$ cat src/rtl/pipe_hazard_ctrl.sv
// pipe_hazard_ctrl: stall/flush mask generator for an in-order pipeline of STAGES stages.
// Builds a combinational stall mask and a flush mask that can be held for several cycles.
// Also keeps a saturating count of stalled cycles.
// Optional stall watchdog: define STALL_WDT_EN. It inserts one release cycle after
// WDT_LIMIT consecutive stalled cycles.
//
// state    | meaning
// ---------+------------------------------------------------------------
// ST_IDLE  | no stall last cycle, no held flush
// ST_STALL | stall was nonzero last cycle
// ST_FLUSH | held flush mask active (hold count > 0); wins over ST_STALL
module pipe_hazard_ctrl #(
   parameter int STAGES       = 6,
   parameter int FLUSH_CYCLES = 1,
   parameter int CNT_W        = 16,
   parameter int WDT_LIMIT    = 1024
) (
   input  logic              clk,
   input  logic              rst,
   input  logic [STAGES-1:0] stall_req,
   input  logic [STAGES-1:0] flush_req,
   input  logic              stop_stall,
   output logic [STAGES-1:0] stall,
   output logic [STAGES-1:0] flush,
   output logic [CNT_W-1:0]  stall_cnt,
   output logic              wdt_timeout
);

   localparam int HCW = (FLUSH_CYCLES > 1) ? $clog2(FLUSH_CYCLES) : 1;

   typedef enum logic [1:0] {ST_IDLE, ST_STALL, ST_FLUSH} state_t;

   state_t            state_q, state_d;
   logic [HCW-1:0]    hold_cnt_q, hold_cnt_d;
   logic [STAGES-1:0] held_q, held_d;
   logic [CNT_W-1:0]  stall_cnt_q, stall_cnt_d;
   logic [STAGES-1:0] stall_mask;
   logic [STAGES-1:0] new_mask;
   logic              wdt_release;

   // Thermometer masks: stall holds every stage at or below the oldest requester,
   // flush squashes every stage strictly younger than the oldest redirecting stage.
   always_comb begin
      stall_mask = '0;
      new_mask   = '0;
      for (int k = 0; k < STAGES; k++) begin
         stall_mask[k] = |(stall_req >> k);
         new_mask[k]   = |(flush_req >> (k + 1));
      end
   end

   assign stall = (rst || stop_stall || wdt_release) ? '0 : stall_mask;
   assign flush = rst ? '0 : (new_mask | ((state_q == ST_FLUSH) ? held_q : '0));
   assign stall_cnt = stall_cnt_q;

   // Next-state for flush hold, FSM and the saturating stall counter.
   always_comb begin
      hold_cnt_d  = hold_cnt_q;
      held_d      = held_q;
      stall_cnt_d = stall_cnt_q;
      if (|new_mask) begin
         // A single-cycle flush needs no hold, so the registers stay at zero.
         held_d     = (FLUSH_CYCLES > 1) ? (held_q | new_mask) : '0;
         hold_cnt_d = HCW'(FLUSH_CYCLES - 1);
      end else if ((hold_cnt_q != '0) && (stall == '0)) begin
         hold_cnt_d = hold_cnt_q - HCW'(1);
         if (hold_cnt_q == HCW'(1)) begin
            held_d = '0;
         end
      end
      if (hold_cnt_d != '0) begin
         state_d = ST_FLUSH;
      end else if (stall != '0) begin
         state_d = ST_STALL;
      end else begin
         state_d = ST_IDLE;
      end
      if (stall[0] && (stall_cnt_q != '1)) begin
         stall_cnt_d = stall_cnt_q + CNT_W'(1);
      end
   end

   // State, flush hold and statistics registers.
   always_ff @(posedge clk or posedge rst) begin
      if (rst) begin
         state_q     <= ST_IDLE;
         hold_cnt_q  <= '0;
         held_q      <= '0;
         stall_cnt_q <= '0;
      end else begin
         state_q     <= state_d;
         hold_cnt_q  <= hold_cnt_d;
         held_q      <= held_d;
         stall_cnt_q <= stall_cnt_d;
      end
   end

`ifdef STALL_WDT_EN
   localparam int WW = (WDT_LIMIT > 2) ? $clog2(WDT_LIMIT) : 1;

   logic [WW-1:0] wdt_cnt_q, wdt_cnt_d;
   logic          wdt_rel_q, wdt_rel_d;

   // Count consecutive stalled cycles; the edge after the last allowed one opens a release cycle.
   always_comb begin
      wdt_rel_d = stall[0] && (wdt_cnt_q == WW'(WDT_LIMIT - 1));
      wdt_cnt_d = (stall[0] && !wdt_rel_d) ? (wdt_cnt_q + WW'(1)) : '0;
   end

   // Watchdog registers.
   always_ff @(posedge clk or posedge rst) begin
      if (rst) begin
         wdt_cnt_q <= '0;
         wdt_rel_q <= 1'b0;
      end else begin
         wdt_cnt_q <= wdt_cnt_d;
         wdt_rel_q <= wdt_rel_d;
      end
   end

   assign wdt_release = wdt_rel_q;
   assign wdt_timeout = wdt_rel_q;
`else
   assign wdt_release = 1'b0;
   assign wdt_timeout = 1'b0;
`endif

endmodule

$ cat config.mk
export PLATFORM = asap7
export DESIGN_NAME = pipe_hazard_ctrl
export DESIGN_NICKNAME = d
export VERILOG_FILES = /design/src/rtl/pipe_hazard_ctrl.sv
export SDC_FILE = /design/constraint.sdc
export NUM_CORES = 1
export LEC_CHECK = 0
export BUFFER_PORTS_ARGS = -buffer_cell BUFx2_ASAP7_75t_R
export CORE_AREA = 1.5 1.5 7.5 6.3
export CORNER = WC
export DETAILED_ROUTE_END_ITERATION = 10
export DIE_AREA = 0 0 9 7.8
export HOLD_SLACK_MARGIN = 5.0
export PLACE_DENSITY = 0.8
export SETUP_SLACK_MARGIN = 40.0
export SLEW_MARGIN = 20
export SYNTH_ARGS = -nofsm -noshare
export SYNTH_HDL_FRONTEND = slang
export SYNTH_SLANG_ARGS = --single-unit
$ cat constraint.sdc
# times in ps, capacitances in fF
create_clock -name clk -period 1320 [get_ports clk]
set_clock_uncertainty 20 [all_clocks]
set_input_delay 132 -clock clk [delete_from_list [all_inputs] [get_ports clk]]
set_output_delay 132 -clock clk [all_outputs]
set_load 1 [all_outputs]
==> summary.txt, run 1 <==
Drt
  – Remaining antenna violation count: 0
  – Via/cell ratio: 5.45
  – Vias: around 1,000
  – Initial DRC Count: 5
  – Drc violations: 0
  – WL M2: 98 µm
  – Drt total wl: between 200 and 300 µm
  – Avg WL per Cell: 1.53 µm
  – WL M3: 127 µm
  – M4 routed WL: 30 µm
  – 1st-pass router iterations: 2

CTS
  – Clock buffer count from CTS: 3
  – Post-CTS Setup Inserts: 0
  – Hold_buf cts: 0
  – CTS root buf: BUFx2
  – H-tree depth: 1
  – Worst-path clk slew: between 40 and 50 ps
  – CTS resizes: 0
  – Clock Latency Late Sink: 66 ps
  – CTS max path bufs: 2
  – Clk sinks: 16
  – TritonCTS clock tree: done

Finish
  – Final nets: between 150 and 200
  – Layout fillers: 146
  – Share of layout cells above drive strength 1: between 40 and 50%
  – Max FFs per register: 16
  – Area Growth Syn to Fin: 34.7%
  – Most common cell after layout, fill and taps aside: BUFx2
  – ANT cells: 0
  – Post-route cell area: 18.2 µm²
  – Most frequent cells in the layout: 44 x BUFx2, 17 x INVx1, 16 x DFFASRHQNx1, 16 x TIEHIx1, 9 x XNOR2x2

Setup path
  – Cell count of the worst reg-to-reg path: 5
  – Worst path arrival time: 392 ps
  – Most used cell, CP: BUFx2
  – R2R Setup Slk: 812 ps
  – Crit-path max FO: 21
  – CP max stage delay: 66 ps
  – Critical-path cell list: BUFx2 > INVx1 > BUFx2 > OA21x2 > AO21x1 > AO21x1 > BUFx2
  – Startpoint Class: input port
  – CP Capture Type: output pin
  – Worst Path Class, Setup: input port to output pin
  – Crit path required time: 1168 ps
  – Worst path slowest cell: BUFx2

Synthesis
  – Synth Instances: 94
  – Top-area cell type share of the netlist area: between 40% and 50%
  – Average cell area after synthesis: 0.144 µm²
  – Main combinational cell family by area after synthesis: simple AND/OR/NAND/NOR gates
  – Adder-Cell Fraction of Synth Area: 0%
  – Synth cell types: 22
  – Dominant cell type by area after synthesis: DFFASRHQNx1
  – Cell area after synthesis: 13.5 µm²
  – Top post-synthesis cells by area: DFFASRHQNx1 45%, XNOR2x2 11%, INVx1 5.5%
  – XOR/XNOR share of the synthesized area: 14.6%
  – Compound-Gate Fraction of Synth Area: 10.4%
  – Syn. warnings: 1
  – Sequential element share of the synthesized area: 44.9%
  – Synthesized flop and latch total: 16
  – Simple-Gate Fraction of Synth Area: 21.3%

Pwr
  – Leak: 185 nW
  – Pwr dens: 1980 mW/mm²
  – Final Power: about 0.000036 W
  – Maximum VDD drop: 0.000435 V

Global route
  – Global Route Usage Sum: 5.09%
  – First-pass GRT wire length: 450 µm
  – Total gr overflow: 0
  – Largest net degree at the start of global routing: 22
  – Vias in the first global route: 1,000

STA
  – Fmax: roughly 1800 MHz
  – Final Hold Viols: 0
  – RSZ-0062 raised after global routing: no
  – Worst Max-Slew Pin Slew: 129 ps
  – Period utilization: 41.2%
  – Headroom to the max-slew limit: between 50% and 60%
  – Final slew viol count: 0
  – Crit path time final: about 540 ps
  – Setup TNS: 0 ps
  – Setup ws final: 776 ps
  – # setup viols final: 0

Run status
  – Status: complete, no violations

Place
  – Count of input and output buffers: 40
  – Placed instance area: 17.8 µm²
  – Post-Place Setup Slack: 773 ps
  – Final estimated routing congestion in global placement: about 0.49
  – Post-DP HPWL: 242 µm

Floorplan
  – Die Height: 7.80 µm
  – Die Wd: 9 µm
  – Die area: around 70 µm²
  – Total core area: 27.3 µm²
  – I/O pin count: 44
  – Initial Util: 49.6%
  – Row cnt: 17

Min path
  – WHS Path Cells: 1
  – Hold crit path type: flop to flop

Run
  – Max-cap viol count: 0
[synthesized netlist by cell type, drive strengths merged]
cell type and count:
AND2 4, AND5 1, AO21 6, BUF 5, DFFASRHQN 16, INV 17
NAND3 1, NOR2 3, NOR3 1, OA21 4, OAI21 4, OR2 3
OR3 5, OR4 8, OR5 2, TIEHI 1, TIELO 1, XNOR2 12
[per-layer routing]
layer / vias up / GRT usage, % / part of all wire, %
M1: 392 / - / -
M2: 518 / 9.36 / 35
M3: 66 / 10.4 / 45
M4: 27 / 3.26 / 11
M5: 0 / 1.94 / 8.9
M6: 0 / 0 / 0
M7: - / 0 / 0
[path summary, 6_finish.rpt]
path,start,end
setup / recovery,rst,flush[1]
max in group asynchronous,rst,stall_cnt[11]
setup reg to reg,stall_cnt[1],stall_cnt[7]
hold reg to reg,stall_cnt[15],stall_cnt[15]
min in group asynchronous,rst,stall_cnt[9]
hold / removal,stall_cnt[15],stall_cnt[15]
[cell type report]
type	instances	area (µm²)	share of cell area, %
clock buffer	4	0.394	2.16
inverter	17	0.744	4.08
sequential	16	6.07	33.3
tap	34	0.991	5.44
timing repair buffer	41	2.99	16.4
multi-input combinational	54	6.24	34.3
tie	18	0.787	4.32
[critical path: cells and delay by family]
| kind | cells | cell delay, ps |
|---|---|---|
| buffers and inverters | 4 | 132 |
| AO/OA/AOI/OAI | 3 | 125 |
[per-stage QoR]
| step | hold WS (ps) | cells | util (%) |
|---|---|---|---|
| 2_1_floorplan | 63.3 | 110 | - |
| 3_3_place_gp | 67.0 | 180 | 65.3 |
| 3_5_place_dp | 69.5 | 180 | 65.3 |
| 4_1_cts | 68.4 | 184 | 66.8 |
| 5_1_grt | 72.1 | 184 | 66.8 |
| 6_report | 66.8 | 184 | 66.8 |
[cells by family (layout without fill, tap and decap cells)]
| logic type | after synthesis | in the layout |
|---|---|---|
| DFF | 16 | 16 |
| and+or+nand+nor | 28 | 28 |
| buffers and inverters | 22 | 62 |
| xor gates and xnor gates | 12 | 12 |
| other | 2 | 18 |
| AOI/OAI and AO/OA | 14 | 14 |
[power breakdown]
group,total (W),switching (W),leakage (nW),internal (W)
Combinational,0.0000129,0.00000542,141,0.00000737
Sequential,0.0000157,0.00000282,38.3,0.0000129
Clock,0.00000737,0.00000355,6.13,0.00000381
Total,0.0000360,0.0000118,185,0.0000240
Power figures use the tool's default switching activity.
==> inputs of run 2 (changes only) <==
--- a/config.mk
+++ b/config.mk
@@ -5,13 +5,14 @@
 export SDC_FILE = /design/constraint.sdc
 export NUM_CORES = 1
 export LEC_CHECK = 0
+export ABC_AREA = 1
 export BUFFER_PORTS_ARGS = -buffer_cell BUFx2_ASAP7_75t_R
-export CORE_AREA = 1.5 1.5 7.5 6.3
+export CORE_AREA = 1.5 1.5 8.6 7.1
 export CORNER = WC
 export DETAILED_ROUTE_END_ITERATION = 10
-export DIE_AREA = 0 0 9 7.8
+export DIE_AREA = 0 0 10.1 8.6
 export HOLD_SLACK_MARGIN = 5.0
-export PLACE_DENSITY = 0.8
+export PLACE_DENSITY = 0.78
 export SETUP_SLACK_MARGIN = 40.0
 export SLEW_MARGIN = 20
 export SYNTH_ARGS = -nofsm -noshare
==> constraint.sdc (replaced) <==
# times in ps, capacitances in fF
create_clock -name clk -period 520 [get_ports clk]
set_clock_uncertainty 20 [all_clocks]
set_input_delay 52 -clock clk [delete_from_list [all_inputs] [get_ports clk]]
set_output_delay 52 -clock clk [all_outputs]
set_load 1 [all_outputs]
==> summary.txt, run 2 <==
Floorplan
  – Row cnt: 20 (was 17)
  – Total core area: 38.2 µm² (was 27.3 µm²)
  – Die Height: 8.60 µm (was 7.80 µm)
  – Initial Util: 50.6% (was 49.6%)
  – I/O pin count: 44 (unchanged)
  – Die area: 86.9 µm² (was 70.2 µm²)
  – Die Wd: 10.1 µm (was 9 µm)

Setup path
  – CP Capture Type: flop (was output pin)
  – Worst path arrival time: 471 ps (was 392 ps)
  – Startpoint Class: flop (was input port)
  – Crit path required time: 532 ps (was 1168 ps)
  – Worst Path Class, Setup: flop to flop (was input port to output pin)
  – Crit-path max FO: 10 (was 21)

Synthesis
  – Top FF cell, synth: DFFASRHQNx1 (unchanged)
  – Dominant cell type by area after synthesis: DFFASRHQNx1 (unchanged)
  – Synthesized flop and latch total: 16 (unchanged)
  – Cell area after synthesis: 19.3 µm² (was 13.5 µm²)
  – Asr flop ratio synth: 100% (unchanged)
  – Average cell area after synthesis: 0.126 µm² (was 0.144 µm²)
  – Top-area cell type share of the netlist area: 31.3% (was 44.9%)
  – Top post-synthesis cells by area: DFFASRHQNx1 31%, NAND2x1 11%, OAI21x1 8.4% (was DFFASRHQNx1 45%, XNOR2x2 11%, INVx1 5.5%)
  – Syn. warnings: 1 (unchanged)
  – Sequential element share of the synthesized area: 31.3% (was 44.9%)
  – Synth Instances: 154 (was 94)
  – Count leader, synth: NAND2x1 (was INVx1)
  – Most instantiated cells after synthesis: 25 x NAND2x1, 20 x INVx1, 17 x NOR2x1 (was 17 x INVx1, 16 x DFFASRHQNx1, 9 x XNOR2x2)
  – Synth cell types: 23 (was 22)

Place
  – Post-Place Setup Slack: 69.1 ps (was 773 ps)
  – Count of input and output buffers: 40 (unchanged)
  – Placed instance area: 24.0 µm² (was 17.8 µm²)
  – Post-DP HPWL: 341 µm (was 242 µm)
  – Final estimated routing congestion in global placement: 0.481 (was 0.486)

Drt
  – Vias: 1,420 (was 1,003)
  – Avg WL per Cell: 1.53 µm (about the same)
  – Remaining antenna violation count: 0 (unchanged)
  – WL M3: 184 µm (was 127 µm)
  – WL M2: 138 µm (was 98 µm)
  – Via/cell ratio: 5.61 (was 5.45)
  – M4 routed WL: 37 µm (was 30 µm)
  – 1st-pass router iterations: 2 (unchanged)
  – Drc violations: 0 (unchanged)
  – Drt total wl: 388 µm (was 282 µm)
  – Initial DRC Count: 1 (was 5)

Pwr
  – Int Pwr: 0.0000700 W (was 0.0000240 W)
  – Leak: 248 nW (was 185 nW)
  – Logic pwr share: 44.4% (was 35.9%)
  – Pwr dens: 4810 mW/mm² (was 1980 mW/mm²)
  – Maximum VDD drop: 0.00133 V (was 0.000435 V)
  – Switching Fraction: 40.0% (was 32.7%)
  – Reg power frac: 39.4% (was 43.6%)
  – Clock power share: 16.2% (was 20.5%)
  – Psw: 0.0000469 W (was 0.0000118 W)

Global route
  – Vias in the first global route: 1,409 (was 1,000)
  – Global Route Usage Sum: 5.69% (was 5.09%)
  – First-pass GRT wire length: 645 µm (was 450 µm)
  – Total gr overflow: 0 (unchanged)
  – Largest net degree at the start of global routing: 17 (was 22)

STA
  – Headroom to the max-slew limit: 65.9% (was 59.8%)
  – RSZ-0062 raised after global routing: no (unchanged)
  – Fmax: 2180 MHz
  – Period utilization: 88.3%
  – Final slew viol count: 0 (unchanged)
  – # setup viols final: 0 (unchanged)
  – Setup TNS: 0 ps (unchanged)
  – Setup ws final: 60.6 ps (was 776 ps)
  – Crit path time final: 459 ps
  – Final Hold Viols: 0 (unchanged)
  – Worst Max-Slew Pin Slew: 109 ps (was 129 ps)

CTS
  – TritonCTS clock tree: done (unchanged)
  – Hold_buf cts: 0 (unchanged)
  – CTS max path bufs: 2 (unchanged)
  – Clock Latency Late Sink: 67 ps (was 66 ps)
  – Worst-path clk slew: 49 ps (was 47 ps)
  – Clock buffer count from CTS: 3 (unchanged)
  – CTS root buf: BUFx2 (unchanged)
  – H-tree depth: 1 (unchanged)
  – Clk sinks: 16 (unchanged)
  – CTS resizes: 0 (unchanged)
  – Post-CTS Setup Inserts: 0 (unchanged)

Finish
  – Post-route cell area: 24.4 µm² (was 18.2 µm²)
  – Share of layout cells above drive strength 1: 38.0% (was 46.7%)
  – Area Growth Syn to Fin: 25.9% (was 34.7%)
  – Layout fillers: 209 (was 146)
  – Most frequent cells in the layout: 46 x BUFx2, 25 x NAND2x1, 20 x INVx1, 17 x NOR2x1 (was 44 x BUFx2, 17 x INVx1, 16 x DFFASRHQNx1, 16 x TIEHIx1, 9 x XNOR2x2)
  – Max FFs per register: 16 (unchanged)
  – Final nets: 229 (was 166)
  – Most common cell after layout, fill and taps aside: BUFx2 (unchanged)
  – ANT cells: 0 (unchanged)

Min path
  – Hold crit path type: input port to flop (was flop to flop)

Run
  – Max-cap viol count: 0 (unchanged)

Run status
  – Status: complete, no violations (unchanged)
==> run 2: cell types whose count changed after synthesis, sizes merged, moves of 7 or more <==
| cell | previous run | this run |
|---|---|---|
| XOR2 | 0 | 10 |
| XNOR2 | 12 | 0 |
| NOR2 | 3 | 19 |
| NAND2 | 0 | 30 |
| AND2 | 4 | 11 |
| OAI21 | 4 | 14 |
| OR4 | 8 | 0 |
| AOI21 | 0 | 12 |
==> run 2: worst paths after layout <==
kind                            slack (ps)            end           from  depth (start not counted)
worst max-delay path                    61   stall_cnt[1]   stall_cnt[4]                          7
worst min-delay path                    30  stall_cnt[15]     stop_stall                          4
worst max register to register          61   stall_cnt[1]   stall_cnt[4]                          7
worst min register to register          74  stall_cnt[15]  stall_cnt[15]                          1
max in group asynchronous              397   stall_cnt[0]            rst                          3
min in group asynchronous               36  stall_cnt[12]            rst                          3
==> run 2: power groups by stage <==
stage | logic [W] | clock network, W | registers (W)
floorplan | 0.0000393 | 0 | 0.0000455
global placement | 0.0000520 | 0 | 0.0000465
detailed placement | 0.0000527 | 0 | 0.0000470
CTS | 0.0000529 | 0.0000189 | 0.0000462
global route | 0.0000552 | 0.0000199 | 0.0000468
finish | 0.0000521 | 0.0000190 | 0.0000461
==> run 2: cells by family (layout without fill, tap and decap cells) <==
group	after synthesis	after routing	synth area share, %
flip-flops	16	16	31.3
AO/OA/AOI/OAI	32	32	18.5
XOR/XNOR	10	10	8.36
buffers and inverters	27	70	7.39
other	2	18	0.452
AND/OR/NAND/NOR	67	67	33.9
==> run 2: per-stage QoR <==
step / util (%) / std cells / power, W / hold WS, ps
CTS: 63.8 / 253 / 0.000118 / 29.3
finish: 63.8 / 253 / 0.000117 / 30.1
global placement: 62.7 / 249 / 0.0000985 / 69.7
floorplan: - / 170 / 0.0000849 / 63.7
detailed placement: 62.7 / 249 / 0.0000997 / 75.0
global route: 63.8 / 253 / 0.000122 / 29.2
==> run 2: worst max-delay path, stage by stage (launching register included) <==
cell and delay (ps):
DFFASRHQNx1 129, NOR2x1 54, NAND2x2 43, NOR2x2 37
AOI21x1 25, BUFx2 67, NAND2x1 28, OAI21x1 16
==> run 2: layout make-up <==
type	instances	area (µm²)	share of cell area (%)
repair buffers	43	3.13	12.9
inverters	23	1.05	4.31
multi-input cells	109	11.8	48.3
tie cells	18	0.787	3.23
clock buffers	4	0.394	1.62
flip-flops and latches	16	6.07	24.9
well taps	40	1.17	4.79
==> run 2: layer usage <==
| layer | track usage, % | vias up | part of all wire (%) |
|---|---|---|---|
| M5 | 2.76 | 0 | 7.2 |
| M6 | 0 | 0 | 0 |
| M4 | 2.33 | 33 | 9.5 |
| M7 | 0 | - | 0 |
| M3 | 10.7 | 81 | 47 |
| M1 | - | 568 | - |
| M2 | 12.2 | 738 | 36 |
==> inputs of run 3 (changes only) <==
--- a/config.mk
+++ b/config.mk
@@ -12,7 +12,7 @@
 export DETAILED_ROUTE_END_ITERATION = 10
 export DIE_AREA = 0 0 10.1 8.6
 export HOLD_SLACK_MARGIN = 5.0
-export PLACE_DENSITY = 0.78
+export PLACE_DENSITY = 0.84
 export SETUP_SLACK_MARGIN = 40.0
 export SLEW_MARGIN = 20
 export SYNTH_ARGS = -nofsm -noshare
==> summary.txt, run 3 (synthesis gave the netlist of run 2 again) <==
Run status
  – Status: complete, no violations (unchanged)

CTS
  – Clk sinks: 16 (unchanged)
  – Clock buffer count from CTS: 3 (unchanged)
  – CTS root buf: BUFx2 (unchanged)
  – Post-CTS Setup Inserts: 0 (unchanged)
  – Clock Latency Late Sink: 64 ps (was 67 ps)
  – Worst-path clk slew: 40 ps (was 49 ps)
  – H-tree depth: 1 (unchanged)
  – Hold_buf cts: 0 (unchanged)
  – TritonCTS clock tree: done (unchanged)
  – CTS max path bufs: 2 (unchanged)
  – CTS resizes: 0 (unchanged)

Pwr
  – Clock power share: 11.7% (was 16.2%)
  – Reg power frac: 41.4% (was 39.4%)
  – Pwr dens: 4600 mW/mm² (was 4810 mW/mm²)
  – Maximum VDD drop: 0.00103 V (was 0.00133 V)
  – Psw: 0.0000460 W (was 0.0000469 W)
  – Leak: 244 nW (was 248 nW)
  – Int Pwr: 0.0000650 W (was 0.0000700 W)
  – Switching Fraction: 41.3% (was 40.0%)
  – Logic pwr share: 46.9% (was 44.4%)
  – Final Power: 0.000111 W (was 0.000117 W)

Drt
  – Drc violations: 0 (unchanged)
  – Remaining antenna violation count: 0 (unchanged)
  – Vias: 1,403 (was 1,420)
  – 1st-pass router iterations: 2 (unchanged)
  – Drt total wl: 369 µm (was 388 µm)
  – Via/cell ratio: 5.57 (was 5.61)
  – Initial DRC Count: 13 (was 1)
  – Avg WL per Cell: 1.46 µm (was 1.53 µm)

STA
  – # setup viols final: 0 (unchanged)
  – Setup ws final: 64.7 ps (was 60.6 ps)
  – Crit path time final: 455 ps (was 459 ps)
  – RSZ-0062 raised after global routing: no (unchanged)
  – Headroom to the max-slew limit: 66.4% (was 65.9%)
  – Fin Hold WS: 29.2 ps (was 30.1 ps)
  – Period utilization: 87.6% (was 88.3%)
  – Worst Max-Slew Pin Slew: 107 ps (was 109 ps)
  – Fmax: 2200 MHz (was 2180 MHz)
  – Setup TNS: 0 ps (unchanged)
  – Final Hold Viols: 0 (unchanged)
  – Final slew viol count: 0 (unchanged)

Finish
  – Final nets: 229 (unchanged)
  – ANT cells: 0 (unchanged)
  – Area Growth Syn to Fin: 25.0% (was 25.9%)
  – Share of layout cells above drive strength 1: 37.7% (was 38.0%)
  – Most frequent cells in the layout: 46 x BUFx2, 25 x NAND2x1, 20 x INVx1, 17 x NOR2x1 (unchanged)
  – Finished Layout Cells: 252 (was 253)
  – Max FFs per register: 16 (unchanged)
  – Most common cell after layout, fill and taps aside: BUFx2 (unchanged)
  – Layout fillers: 224 (was 209)

Setup path
  – Crit path required time: 539 ps (was 532 ps)
  – Reg-to-Reg Start: stall_cnt[1] (was stall_cnt[4])
  – Worst path arrival time: 474 ps (was 471 ps)
  – CP startpoint: stall_cnt[1] (was stall_cnt[4])
  – CP Capture Type: flop (unchanged)
  – Capture point of the worst reg-to-reg path: stall_cnt[8] (was stall_cnt[1])
  – Startpoint Class: flop (unchanged)
  – Worst Path Class, Setup: flop to flop (unchanged)
  – Worst setup endpoint: stall_cnt[8] (was stall_cnt[1])
  – Crit-path max FO: 10 (unchanged)
  – Cell count of the worst reg-to-reg path: 7 (unchanged)
  – R2R Setup Slk: 65 ps (was 61 ps)

Floorplan
  – I/O pin count: 44 (unchanged)
  – Initial Util: 50.6% (unchanged)
  – Die Height: 8.60 µm (unchanged)
  – Row cnt: 20 (unchanged)
  – Total core area: 38.2 µm² (unchanged)
  – Die Wd: 10.1 µm (unchanged)
  – Die area: 86.9 µm² (unchanged)

Place
  – Final estimated routing congestion in global placement: 0.501 (was 0.481)
  – Post-Place Setup Slack: 66.0 ps (was 69.1 ps)
  – Post-DP HPWL: 318 µm (was 341 µm)
  – Placed Cells: 249 (unchanged)
  – Count of input and output buffers: 40 (unchanged)

Min path
  – WHS Path Cells: 4 (unchanged)
  – Hold crit path type: input port to flop (unchanged)

Global route
  – Vias in the first global route: 1,303 (was 1,409)
  – Largest net degree at the start of global routing: 17 (unchanged)
  – Global Route Usage Sum: 5.43% (was 5.69%)
  – Total gr overflow: 0 (unchanged)
  – First-pass GRT wire length: 615 µm (was 645 µm)

Run
  – Max-cap viol count: 0 (unchanged)
==> run 3: cell types whose count changed in the layout (fill, tap and decap cells not counted) <==
cell | previous run | this run
BUFx8 | 1 | 0
==> run 3: power by group through the flow <==
stage | Sequential (W) | Combinational, W | Clock [W]
2_1_floorplan | 0.0000455 | 0.0000393 | 0
3_3_place_gp | 0.0000467 | 0.0000520 | 0
3_5_place_dp | 0.0000470 | 0.0000527 | 0
4_1_cts | 0.0000462 | 0.0000529 | 0.0000134
5_1_grt | 0.0000468 | 0.0000553 | 0.0000141
6_report | 0.0000461 | 0.0000521 | 0.0000130
==> run 3: metal layers <==
metal	track usage [%]	wire length, µm
M5	1.47	14
M4	2.62	35
M6	0	0
M7	0	0
M3	9.94	168
M2	12.6	150
==> run 3: per-stage QoR <==
stage | cell area (µm²) | util (%)
2_1_floorplan | 20.0 | -
3_3_place_gp | 24.0 | 62.7
3_5_place_dp | 24.0 | 62.7
4_1_cts | 24.2 | 63.3
5_1_grt | 24.2 | 63.3
6_report | 24.2 | 63.3
==> run 3: area by class of cell <==
type	count	area, µm²	area share, %
sequential	16	6.07	25.1
inverter	23	1.05	4.34
timing repair buffer	43	3.13	13.0
tap	40	1.17	4.82
clock buffer	3	0.219	0.904
multi-input combinational	109	11.8	48.6
tie	18	0.787	3.25
==> run 3: worst min path at each step <==
| stage | startpoint | end | slack (ps) |
|---|---|---|---|
| floorplan | rst | stall_cnt[0] | 64 |
| global placement | stall_cnt[15] | stall_cnt[15] | 68 |
| detailed placement | stall_cnt[15] | stall_cnt[15] | 69 |
| CTS | stop_stall | stall_cnt[15] | 28 |
| global route | stop_stall | stall_cnt[15] | 33 |
| finish | stop_stall | stall_cnt[15] | 29 |
==> run 3: worst max-delay path, cell delays in order (launching register included) <==
cell,delay (ps)
DFFASRHQNx1,126
NOR2x2,47
NAND2x2,45
NOR2x2,42
AOI21x1,26
BUFx2,67
NAND2x1,32
NAND2x2,21
